<file path="src/rtl/ram_seq_writer_pkg.sv">
// Shared types and constants for the sequential RAM writer.
// Optional test-pattern source is enabled by defining RAM_SEQ_WRITER_PATTERN_EN.
package ram_seq_writer_pkg;

    localparam int ADDR_W_DEF = 5;
    localparam int DATA_W_DEF = 4;

    // A programmed length of zero selects a burst covering the whole RAM.
    localparam int LEN_FULL_DEPTH_CODE = 0;

    typedef enum logic [1:0] {
        ST_IDLE   = 2'd0,
        ST_ACTIVE = 2'd1,
        ST_DONE   = 2'd2
    } wr_state_e;

    function automatic int unsigned burst_beats(input int unsigned len, input int unsigned addr_w);
        return (len == LEN_FULL_DEPTH_CODE) ? (32'd1 << addr_w) : len;
    endfunction

endpackage

</file>
<file path="src/rtl/ram_seq_writer_if.sv">
// Control, source handshake and RAM write-port bundle for ram_seq_writer.
// pattern_mode exists only when RAM_SEQ_WRITER_PATTERN_EN is defined.
interface ram_seq_writer_if #(
    parameter int ADDR_W = 5,
    parameter int DATA_W = 4,
    parameter int CNT_W  = ADDR_W + 1
) ();
    logic              start;
    logic [ADDR_W-1:0] base_addr;
    logic [CNT_W-1:0]  length;
    logic              tick;
    logic [DATA_W-1:0] din;
    logic              din_valid;
    logic              din_ready;
    logic [ADDR_W-1:0] wr_addr;
    logic [DATA_W-1:0] wr_data;
    logic              wr_en;
    logic              busy;
    logic              done;
    logic [CNT_W-1:0]  count;
`ifdef RAM_SEQ_WRITER_PATTERN_EN
    logic              pattern_mode;

    modport master (
        output start, base_addr, length, tick, din, din_valid, pattern_mode,
        input  din_ready, wr_addr, wr_data, wr_en, busy, done, count
    );
    modport slave (
        input  start, base_addr, length, tick, din, din_valid, pattern_mode,
        output din_ready, wr_addr, wr_data, wr_en, busy, done, count
    );
`else
    modport master (
        output start, base_addr, length, tick, din, din_valid,
        input  din_ready, wr_addr, wr_data, wr_en, busy, done, count
    );
    modport slave (
        input  start, base_addr, length, tick, din, din_valid,
        output din_ready, wr_addr, wr_data, wr_en, busy, done, count
    );
`endif
endinterface

</file>
<file path="src/rtl/ram_seq_writer_tick_gen.sv">
// Clock-enable divider: tick_o is high for one clk cycle out of every DIV.
// DIV=1 keeps tick_o permanently high.
module ram_seq_writer_tick_gen #(
    parameter int DIV = 1
) (
    input  logic clk,
    input  logic reset,
    output logic tick_o
);
    localparam int CW = (DIV > 1) ? $clog2(DIV) : 1;

    logic [CW-1:0] cnt_q, cnt_d;

    always_comb begin
        tick_o = (cnt_q == '0);
        cnt_d  = tick_o ? CW'(DIV - 1) : cnt_q - CW'(1);
    end

    always_ff @(posedge clk) begin
        if (!reset) cnt_q <= '0;
        else        cnt_q <= cnt_d;
    end
endmodule

</file>
<file path="src/rtl/ram_seq_writer.sv">
// Burst writer: accepts nibbles over valid/ready and writes them to consecutive RAM
// addresses from a latched base. Optional pattern fill via RAM_SEQ_WRITER_PATTERN_EN.
//
//   state     | meaning
//   ST_IDLE   | waiting for start; din_ready low; count holds last burst total
//   ST_ACTIVE | accepting beats whenever the pacing tick is high
//   ST_DONE   | one cycle coinciding with the final write; done high
module ram_seq_writer
    import ram_seq_writer_pkg::*;
#(
    parameter int ADDR_W   = ADDR_W_DEF,
    parameter int DATA_W   = DATA_W_DEF,
    parameter int CNT_W    = ADDR_W + 1,
    parameter int TICK_DIV = 1
) (
    input  logic               clk,
    input  logic               reset,
    ram_seq_writer_if.slave    bus
);
    wr_state_e         state_q, state_d;
    logic [ADDR_W-1:0] cur_addr_q, cur_addr_d;
    logic [CNT_W-1:0]  remaining_q, remaining_d;
    logic [CNT_W-1:0]  count_q, count_d;
    logic              wr_en_q, wr_en_d;
    logic [ADDR_W-1:0] wr_addr_q, wr_addr_d;
    logic [DATA_W-1:0] wr_data_q, wr_data_d;
    logic              pat_q, pat_d;
    logic              pat_start;
    logic              gen_tick;
    logic              tick_en;
    logic              din_ready;
    logic              beat;
    logic [DATA_W-1:0] beat_data;

    ram_seq_writer_tick_gen #(.DIV(TICK_DIV)) u_tick_gen (
        .clk    (clk),
        .reset  (reset),
        .tick_o (gen_tick)
    );

    // External pacing and the internal divider both gate acceptance.
    assign tick_en = bus.tick & gen_tick;

`ifdef RAM_SEQ_WRITER_PATTERN_EN
    assign pat_start = bus.pattern_mode;
`else
    assign pat_start = 1'b0;
`endif

    always_comb begin
        state_d     = state_q;
        cur_addr_d  = cur_addr_q;
        remaining_d = remaining_q;
        count_d     = count_q;
        pat_d       = pat_q;
        wr_en_d     = 1'b0;
        wr_addr_d   = wr_addr_q;
        wr_data_d   = wr_data_q;
        din_ready   = 1'b0;
        beat        = 1'b0;
        beat_data   = bus.din;

        unique case (state_q)
            ST_IDLE: begin
                if (bus.start) begin
                    cur_addr_d  = bus.base_addr;
                    remaining_d = CNT_W'(burst_beats(32'(bus.length), ADDR_W));
                    count_d     = '0;
                    pat_d       = pat_start;
                    state_d     = ST_ACTIVE;
                end
            end
            ST_ACTIVE: begin
                if (pat_q) begin
                    beat      = tick_en;
                    beat_data = count_q[DATA_W-1:0];
                end else begin
                    din_ready = tick_en;
                    beat      = bus.din_valid & tick_en;
                end
                if (beat) begin
                    wr_en_d     = 1'b1;
                    wr_addr_d   = cur_addr_q;
                    wr_data_d   = beat_data;
                    cur_addr_d  = cur_addr_q + ADDR_W'(1);
                    count_d     = count_q + CNT_W'(1);
                    remaining_d = remaining_q - CNT_W'(1);
                    if (remaining_q == CNT_W'(1)) state_d = ST_DONE;
                end
            end
            ST_DONE: begin
                state_d = ST_IDLE;
            end
            default: begin
                state_d = ST_IDLE;
            end
        endcase
    end

    always_ff @(posedge clk) begin
        if (!reset) begin
            state_q     <= ST_IDLE;
            cur_addr_q  <= '0;
            remaining_q <= '0;
            count_q     <= '0;
            pat_q       <= 1'b0;
            wr_en_q     <= 1'b0;
            wr_addr_q   <= '0;
            wr_data_q   <= '0;
        end else begin
            state_q     <= state_d;
            cur_addr_q  <= cur_addr_d;
            remaining_q <= remaining_d;
            count_q     <= count_d;
            pat_q       <= pat_d;
            wr_en_q     <= wr_en_d;
            wr_addr_q   <= wr_addr_d;
            wr_data_q   <= wr_data_d;
        end
    end

    assign bus.din_ready = din_ready;
    assign bus.wr_en     = wr_en_q;
    assign bus.wr_addr   = wr_addr_q;
    assign bus.wr_data   = wr_data_q;
    assign bus.count     = count_q;
    assign bus.busy      = (state_q != ST_IDLE);
    assign bus.done      = (state_q == ST_DONE);
endmodule

</file>
<file path="src/flat_wrapper.sv">
// flat-port wrapper written by rule: the top's interface ports become plain ports
module ram_seq_writer_flat import ram_seq_writer_pkg::*;
#(
    parameter int ADDR_W   = ADDR_W_DEF,
    parameter int DATA_W   = DATA_W_DEF,
    parameter int CNT_W    = ADDR_W + 1,
    parameter int TICK_DIV = 1
)
  (clk, reset, bus_start, bus_base_addr, bus_length, bus_tick, bus_din, bus_din_valid, bus_din_ready, bus_wr_addr, bus_wr_data, bus_wr_en, bus_busy, bus_done, bus_count);
  ram_seq_writer_if #(.ADDR_W(ADDR_W), .DATA_W(DATA_W), .CNT_W(CNT_W)) bus_i ();
  input  logic clk;
  input  logic reset;
  input wire logic [$bits(bus_i.start)-1:0] bus_start;
  input wire logic [$bits(bus_i.base_addr)-1:0] bus_base_addr;
  input wire logic [$bits(bus_i.length)-1:0] bus_length;
  input wire logic [$bits(bus_i.tick)-1:0] bus_tick;
  input wire logic [$bits(bus_i.din)-1:0] bus_din;
  input wire logic [$bits(bus_i.din_valid)-1:0] bus_din_valid;
  output wire logic [$bits(bus_i.din_ready)-1:0] bus_din_ready;
  output wire logic [$bits(bus_i.wr_addr)-1:0] bus_wr_addr;
  output wire logic [$bits(bus_i.wr_data)-1:0] bus_wr_data;
  output wire logic [$bits(bus_i.wr_en)-1:0] bus_wr_en;
  output wire logic [$bits(bus_i.busy)-1:0] bus_busy;
  output wire logic [$bits(bus_i.done)-1:0] bus_done;
  output wire logic [$bits(bus_i.count)-1:0] bus_count;
  assign bus_i.start = bus_start;
  assign bus_i.base_addr = bus_base_addr;
  assign bus_i.length = bus_length;
  assign bus_i.tick = bus_tick;
  assign bus_i.din = bus_din;
  assign bus_i.din_valid = bus_din_valid;
  assign bus_din_ready = bus_i.din_ready;
  assign bus_wr_addr = bus_i.wr_addr;
  assign bus_wr_data = bus_i.wr_data;
  assign bus_wr_en = bus_i.wr_en;
  assign bus_busy = bus_i.busy;
  assign bus_done = bus_i.done;
  assign bus_count = bus_i.count;
  ram_seq_writer #(.ADDR_W(ADDR_W), .DATA_W(DATA_W), .CNT_W(CNT_W), .TICK_DIV(TICK_DIV)) u_core (.clk(clk), .reset(reset), .bus(bus_i));
endmodule
</file>
<file path="config.mk">
export PLATFORM = asap7
export DESIGN_NAME = ram_seq_writer_flat
export DESIGN_NICKNAME = d
export VERILOG_FILES = /design/src/rtl/ram_seq_writer_pkg.sv /design/src/rtl/ram_seq_writer_if.sv /design/src/rtl/ram_seq_writer_tick_gen.sv /design/src/rtl/ram_seq_writer.sv /design/src/flat_wrapper.sv
export SDC_FILE = /design/constraint.sdc
export NUM_CORES = 1
export LEC_CHECK = 0
export BUFFER_PORTS_ARGS = -buffer_cell BUFx2_ASAP7_75t_R
export CAP_MARGIN = 20
export CORE_AREA = 1 1 7.7 7.9
export CORNER = TC
export DETAILED_ROUTE_END_ITERATION = 6
export DIE_AREA = 0 0 8.7 8.9
export GPL_ROUTABILITY_DRIVEN = 0
export PLACE_DENSITY = 0.84
export SKIP_LAST_GASP = 1
export SYNTH_ARGS = -nofsm -noshare
export SYNTH_HDL_FRONTEND = slang
export SYNTH_HIERARCHICAL = 1
export SYNTH_MINIMUM_KEEP_SIZE = 0
export SYNTH_SLANG_ARGS = --single-unit
</file>
<file path="constraint.sdc">
# times in ps, capacitances in fF
create_clock -name clk -period 380 [get_ports clk]
set_input_delay 38 -clock clk [delete_from_list [all_inputs] [get_ports clk]]
set_output_delay 38 -clock clk [all_outputs]
set_load 10 [all_outputs]
</file>
* Yosys cells after proc, flatten, opt, wreduce, memory -nomap -nowiden
Index checks and enable logic that the tools add are counted.
Storage, ports and cells: register bits 30, bits of input ports 20, output and inout port bits 19, word-level logic and storage cells 47
Operators by class: add/subtract/negate cells 4, equality and inequality tests 6, muxes and demuxes 17, bitwise gates (word level) 3, reductions and logical operators 9
Operator list (number):
- 6-bit 2-to-1 mux | 5
- 6-bit case mux with 2 select lines | 2
- 5-bit 2-to-1 mux | 2
- 5-bit case mux with 2 select lines | 1
- 6-bit by 1-bit adder with 6-bit output, second input constant | 1
- 6-bit by 1-bit equality test with 1-bit output, second input constant | 1
- 6-bit logical NOT | 1
- 2-bit 2-to-1 mux | 3
- 2-bit AND reduction | 3
- 3-bit AND reduction | 2
- 6-bit by 1-bit subtractor with 6-bit output, second input constant | 1
- 5-bit by 1-bit adder with 5-bit output, second input constant | 1
- 2-bit by 1-bit inequality test with 1-bit output, second input constant | 2
- 2-bit case mux with 2 select lines | 1
- 2-bit nonzero test | 2
- 1-bit 2-to-1 mux | 3
- 1-bit AND | 2
- 2-bit by 1-bit equality test with 1-bit output, second input constant | 1
- 2-bit equality test, second input constant | 1
- 2-bit logical NOT | 1
- 2-bit inequality test, second input constant | 1
- 1-bit inverter | 1
- 1-bit subtractor, second input constant | 1

* Logic depth before layout (Yosys ltp)
Gate-level depths: netlist of run 1.
word-level depth 6, gate-level depth with buffers 6, depth with buffers taken out 4

* Hierarchy
Netlist of run 1, hierarchy kept.
By module, submodules not included:
- ram_seq_writer | times used 1, cells an instance 187, area each 22.978 um^2
- ram_seq_writer_tick_gen | times used 1, cells an instance 2, area each 0.335 um^2

* Worst setup path before layout of run 1
OpenSTA, ideal clock, no wires.
path type register -> output, from register u_core.state_q[0], to output port bus_din_ready, arrival time 192.9 ps, required time 342.0 ps, setup slack 149.1 ps, stages on the path, launching flop included 5, buffers on the path 1, path through DFFHQNx1 BUFx6f INVx2 AND2x2 AND3x1
On the way: longest elaborated chain between the ends 2
Ends and longest elaborated chain:
- start, declared | line ram_seq_writer.sv:20 | wr_state_e state_q, state_d;
- start signal, assigned | line ram_seq_writer.sv:111 | state_q <= state_d;
- 2-bit by 1-bit equality test with 1-bit output | line ram_seq_writer.sv:63 | unique case (state_q)
- 1-bit 2-to-1 mux | line ram_seq_writer.sv:63
- end, declared | line flat_wrapper.sv:19 | output wire logic [$bits(bus_i.din_ready)-1:0] bus_din_ready;
Every way passes these cells.

* Worst setup path in the final report of run 1
Ends and elaborated chain as after synthesis.

==> results.md, run 1 <==
- DR DRC count: 0
- Min-Delay Path Depth: 4
- Routed len/inst: 1.615 microns
- Die W: approximately 8.7 microns
- Drt first pass iters: 4
- R2r setup slk: 88 ps
- IO Count: 39
- H-Tree Level Count: 2
- MaxCap Viol Count: 0
- Yosys reg bits: 30
- Max rail drop VDD: approximately 0.0014 V
- Detailed Place HPWL: between 300 and 400 microns
- ANT cells: 0
- GRT overflow: 0
- Layout area overhead: 17.01%
- Slew Limit Fails: 0
- Worst reg2reg path endpoint: u_core/state_q[1]
- Std-Cell Rows: 25
- Slew HR: 0.6330
- Unrepaired setup endpoints after global routing: false
- Synthesized instance count: 189
- Startpoint Class: flip-flop
- Most frequent cells after synthesis: 30 x DFFHQNx1, 27 x INVx1, 18 x AO21x1
- Final Hold Viols: 0
- Critical path cell sequence: INVx2 -> AND2x2 -> AND3x1 -> BUFx2
- Num CTS Buffers: 5
- Minimum hold slack: 20.99 ps
- Setup TNS: 0 ps
- IO buf count: 38
- Most frequent cell after synthesis: DFFHQNx1
- Origin of the critical flop-to-flop path: u_core/state_q[0]
- Nets: around 240
- Achievable frequency: approximately 3000 MHz
- PD cells: approximately 7700 nW/um^2
- Worst slew pin tran: around 120 ps
- Share of layout cells above drive strength 1: 0.3822
- Mapped Area: 23.31 sq um
- ANT nets after route: 0
- Hold Path Origin: bus_base_addr[4]
- Sink Count: 30
- CTS tree: done
- Clock Skews: 5.299 ps
- Postcts setup bufs: 0
- Final Setup Violations: 0
- First-pass GRT wire length: 721 microns
- CP Data Required Time: 342 ps
- Clk root buf: BUFx2
- Total track usage: 0.07348
- Post-synth top area cell: DFFHQNx1
- Synth unique cells: 29
- Clk Latency, worst-skew pair: approximately 51 ps
- Min-delay worst type: in2reg
- Clock tree buffer depth: 2
- CTS resizes: 0
- Core area: ~45 sq um
- Fill cells: 260
- Worst Path Max Fanout: 15
- Final period util: 0.8959
- Starting DRC count in detailed routing: between 60 and 70
- Leakage power: between 20 and 25 nW
- Starting Density: 0.5200
- Yosys warning count: 34
- Crit path kind: reg2out
- Via Count: 1808
- Total power: 0.2099 mW
- Vias in the first global route: 1655
- Hold_buf cts: 0
- Avg Vias per Cell: 6.575
- Worst Hold Path EP: u_core/cur_addr_q[4]
- Syn_area_per_cell: 0.1233 sq um
- Crit path time final: 340.5 ps
- Pin count of the biggest net entering global routing: 25
- CP max stage cell: DFFHQNx1
- Worst EP arrival: 302 ps
- CP max stage delay: 91 ps
- Syn_nets: 209
- Synth area leaders: DFFHQNx1 38%, AO21x1 6.8%, OA211x2 6.0%
- DRT Wirelength: 444 microns
- Die height: 8.900 microns
- Post-synth top area share: 0.3752
- Full die area: 77.43 sq um
- Worst Setup End Kind: primary output
- Seq/Total Area, Yosys: 0.3752
- Clock-pin slew on the worst setup and hold paths: 31 ps
- Post-synth ARST share: 0
- Depth of the most critical reg-to-reg path: 4
- Most used DFF post-synth: DFFHQNx1
- Status: completed
## worst max-delay path, delay by kind of cell, from the launching register on
kind / cells / cell delay [ps]
flip-flops: 1 / 91
buffers and inverters: 2 / 89
AND/OR/NAND/NOR: 2 / 69
## placed cells by master, fill, tap and decap left out, types with 7 or more instances in the layout
cell type  instances
INVx1             27
DFFHQNx1          30
NAND2x1            7
OAI21x1            7
BUFx2             44
AND3x1            12
AO21x1            18
AND4x1             9
OA21x2             8
AND2x2             8
OA211x2           12
## report_power, final
| part | leakage [nW] | internal, mW | switching [mW] |
|---|---|---|---|
| registers | 6.66 | 0.0989 | 0.00551 |
| logic | 16.5 | 0.0185 | 0.0232 |
| clock network | 0.853 | 0.0316 | 0.0322 |
| total | 24.0 | 0.149 | 0.0609 |
## per-stage QoR
stage / util / std cells / instance area, sq um / worst slack, ps
floorplan: - / 189 / 23.31 / 149.1
global placement: 0.5915 / 267 / 26.52 / 94.95
detailed placement: 0.5915 / 267 / 26.52 / 90.33
CTS: 0.6085 / 275 / 27.28 / 39.77
global route: 0.6085 / 275 / 27.28 / 28.95
finish: 0.6085 / 275 / 27.28 / 39.54
## how the worst max path moves through the flow
stage,start,end,cells past startpoint
global route,u_core/state_q[0],bus_din_ready,4
finish,u_core/state_q[0],bus_din_ready,4
CTS,u_core/state_q[0],bus_din_ready,4
detailed placement,u_core/state_q[0],u_core/state_q[1],4
global placement,u_core/state_q[0],u_core/state_q[1],4
floorplan,u_core/state_q[0],bus_din_ready,4
## registers in the layout, indices dropped and copies added, names as in the netlist
register	count
u_core/cur_addr_q	5
u_core/bus.count	6
u_core/state_q	2
u_core/bus.wr_en	1
u_core/bus.wr_addr	5
u_core/remaining_q	6
u_core/u_tick_gen/cnt_q	1
u_core/bus.wr_data	4
## cell families after synthesis
family | share of synthesized area
other | 0.001876
buffers and inverters | 0.1032
AOI/OAI and AO/OA | 0.2745
DFF | 0.3752
and+or+nand+nor | 0.2452
## routing by layer
layer	GRT usage	part of all wire	routed length [microns]
M7	0	0	0
M6	0	0	0
M5	0.03175	0.036	16
M4	0.03013	0.12	54
M3	0.1366	0.45	202
M2	0.1605	0.39	172
## final cells by class
cell class              count  area [sq um]  area share
tie cells                   1       0.04374    0.001603
repair buffers             39         2.858      0.1048
clock buffers               8        0.7582     0.02779
multi-input cells         118         12.12      0.4441
flip-flops and latches     30         8.748      0.3207
well taps                  50         1.458     0.05345
inverters                  29         1.298     0.04757
(Power assumes the default switching activity.)
==> inputs of run 2 (changes only) <==
--- a/config.mk
+++ b/config.mk
@@ -12,7 +12,8 @@
 export DETAILED_ROUTE_END_ITERATION = 6
 export DIE_AREA = 0 0 8.7 8.9
 export GPL_ROUTABILITY_DRIVEN = 0
-export PLACE_DENSITY = 0.84
+export PLACE_DENSITY = 0.85
+export RECOVER_POWER = 25
 export SKIP_LAST_GASP = 1
 export SYNTH_ARGS = -nofsm -noshare
 export SYNTH_HDL_FRONTEND = slang
==> constraint.sdc (replaced) <==
# times in ps, capacitances in fF
create_clock -name clk -period 430 [get_ports clk]
set_input_delay 43 -clock clk [delete_from_list [all_inputs] [get_ports clk]]
set_output_delay 43 -clock clk [all_outputs]
set_load 10 [all_outputs]
==> results.md, run 2 (synthesis gave the netlist of run 1 again) <==
- Clock-pin slew on the worst setup and hold paths: 29 ps
- Min-delay worst type: in2reg
- Std-Cell Rows: 25
- ANT nets after route: 0
- Crit path kind: reg2out
- Clock tree buffer depth: 2
- Placed cell count: between 200 and 300
- Startpoint Class: flip-flop
- CTS tree: done
- Depth of the most critical reg-to-reg path: 4
- Minimum hold slack: 25.15 ps
- Core area: 44.83 sq um
- Post-place setup slack: ~140 ps
- Via Count: about 1800
- Clock Skews: 4.177 ps
- Sink Count: 30
- Register Area: 8.748 sq um
- CP Data Required Time: 387 ps
- H-Tree Level Count: 2
- Crit path buf inv count: 2
- Most common cell after layout, fill and taps aside: BUFx2
- Multi-input gate area: about 12 sq um
- Fill cells: 253
- Layout area overhead: 16.64%
- Setup WS post-layout: 82.46 ps
- Num CTS Buffers: 5
- First-pass GRT wire length: roughly 730 microns
- Setup TNS: 0 ps
- Max rail drop VDD: 0.001554 V
- CP max stage cell: DFFHQNx1
- Unrepaired setup endpoints after global routing: false
- Clk root buf: BUFx2
- IO buf count: 38
- Hold_buf cts: 0
- Origin of the critical flop-to-flop path: u_core/state_q[1]
- Die height: 8.900 microns
- MaxCap Viol Count: 0
- Starting DRC count in detailed routing: 48
- Critical path cell sequence: INVx2 -> AND2x2 -> AND3x1 -> BUFx2
- PD cells: 6810 nW/um^2
- Top delay family on crit path: flip-flops
- Worst slew pin tran: 153.7 ps
- Starting Density: 0.5200
- Clk Latency, worst-skew pair: 49 ps
- Die W: 8.700 microns
- Final Setup Violations: 0
- Slew HR: 0.5198
- Postcts setup bufs: 0
- Final period util: 0.8082
- Drt first pass iters: 2
- Routed len/inst: around 1.7 microns
- GRT overflow: 0
- Most frequent cells in the layout: 44 x BUFx2, 30 x DFFHQNx1, 27 x INVx1
- Share of layout cells above drive strength 1: 0.3795
- WP depth: 4
- Total track usage: 0.07366
- Crit path time final: 347.5 ps
- Worst Path Max Fanout: 15
- IO Count: 39
- Achievable frequency: 2877 MHz
- Vias in the first global route: 1637
- Nets: 243
- ANT cells: 0
- Final Hold Viols: 0
- Hold Path Origin: bus_base_addr[4]
- DR DRC count: 0
- CTS resizes: 0
- Full die area: around 77 sq um
- Detailed Place HPWL: 324.9 microns
- DRT Wirelength: 455 microns
- Crit path from: u_core/state_q[0]
- Final core occ: 0.6065
- Non-filler cells, final: 274
- Status: completed
- Avg Vias per Cell: a little under 7
- CP max stage delay: 92 ps
- Leakage power: 23.78 nW
- Min-Delay Path Depth: 4
- Worst EP arrival: 305 ps
- Pin count of the biggest net entering global routing: 25
- Worst Setup End Kind: primary output
- Slew Limit Fails: 0
-- run 2: changes by cell type in the layout (fill, tap and decap cells not counted) --
cell / before / now
BUFx3: 1 / 0
-- run 2: worst paths after layout --
check	end	slack, ps
worst max register to register	u_core/bus.wr_data[3]	129
worst min-delay path	u_core/cur_addr_q[4]	25
worst max-delay path	bus_din_ready	82
worst min register to register	u_core/bus.wr_addr[0]	64
-- run 2: through the flow --
stage,cell area [sq um],total power [mW]
3_5_place_dp,26.43,0.1325
2_1_floorplan,23.31,0.1273
4_1_cts,27.19,0.1852
6_report,27.19,0.1852
5_1_grt,27.19,0.1900
3_3_place_gp,26.43,0.1323
-- run 2: worst register-to-register path: stages, from the launching register on --
cell and delay [ps]:
DFFHQNx1 119, INVx2 43, OR3x1 65, OR2x2 38, OA211x2 35
-- run 2: metal layers --
layer  global-route usage  wire (microns)  up-vias
M1                      -               -      729
M2                 0.1675             188      970
M3                 0.1329             200      129
M4                0.03277              49       21
M5                0.02664              17        0
M6                      0               0        0
M7                      0               0        -
-- run 2: power breakdown --
part	internal (mW)	switching, mW
combinational	0.0163	0.0207
sequential	0.0874	0.00500
clock	0.0280	0.0278
-- run 2: layout make-up --
type | count | share of cell area
sequential | 30 | 0.3217
clock buffer | 8 | 0.02788
timing repair buffer | 38 | 0.1019
inverter | 29 | 0.04772
tie | 1 | 0.001609
tap | 50 | 0.05362
multi-input combinational | 118 | 0.4456
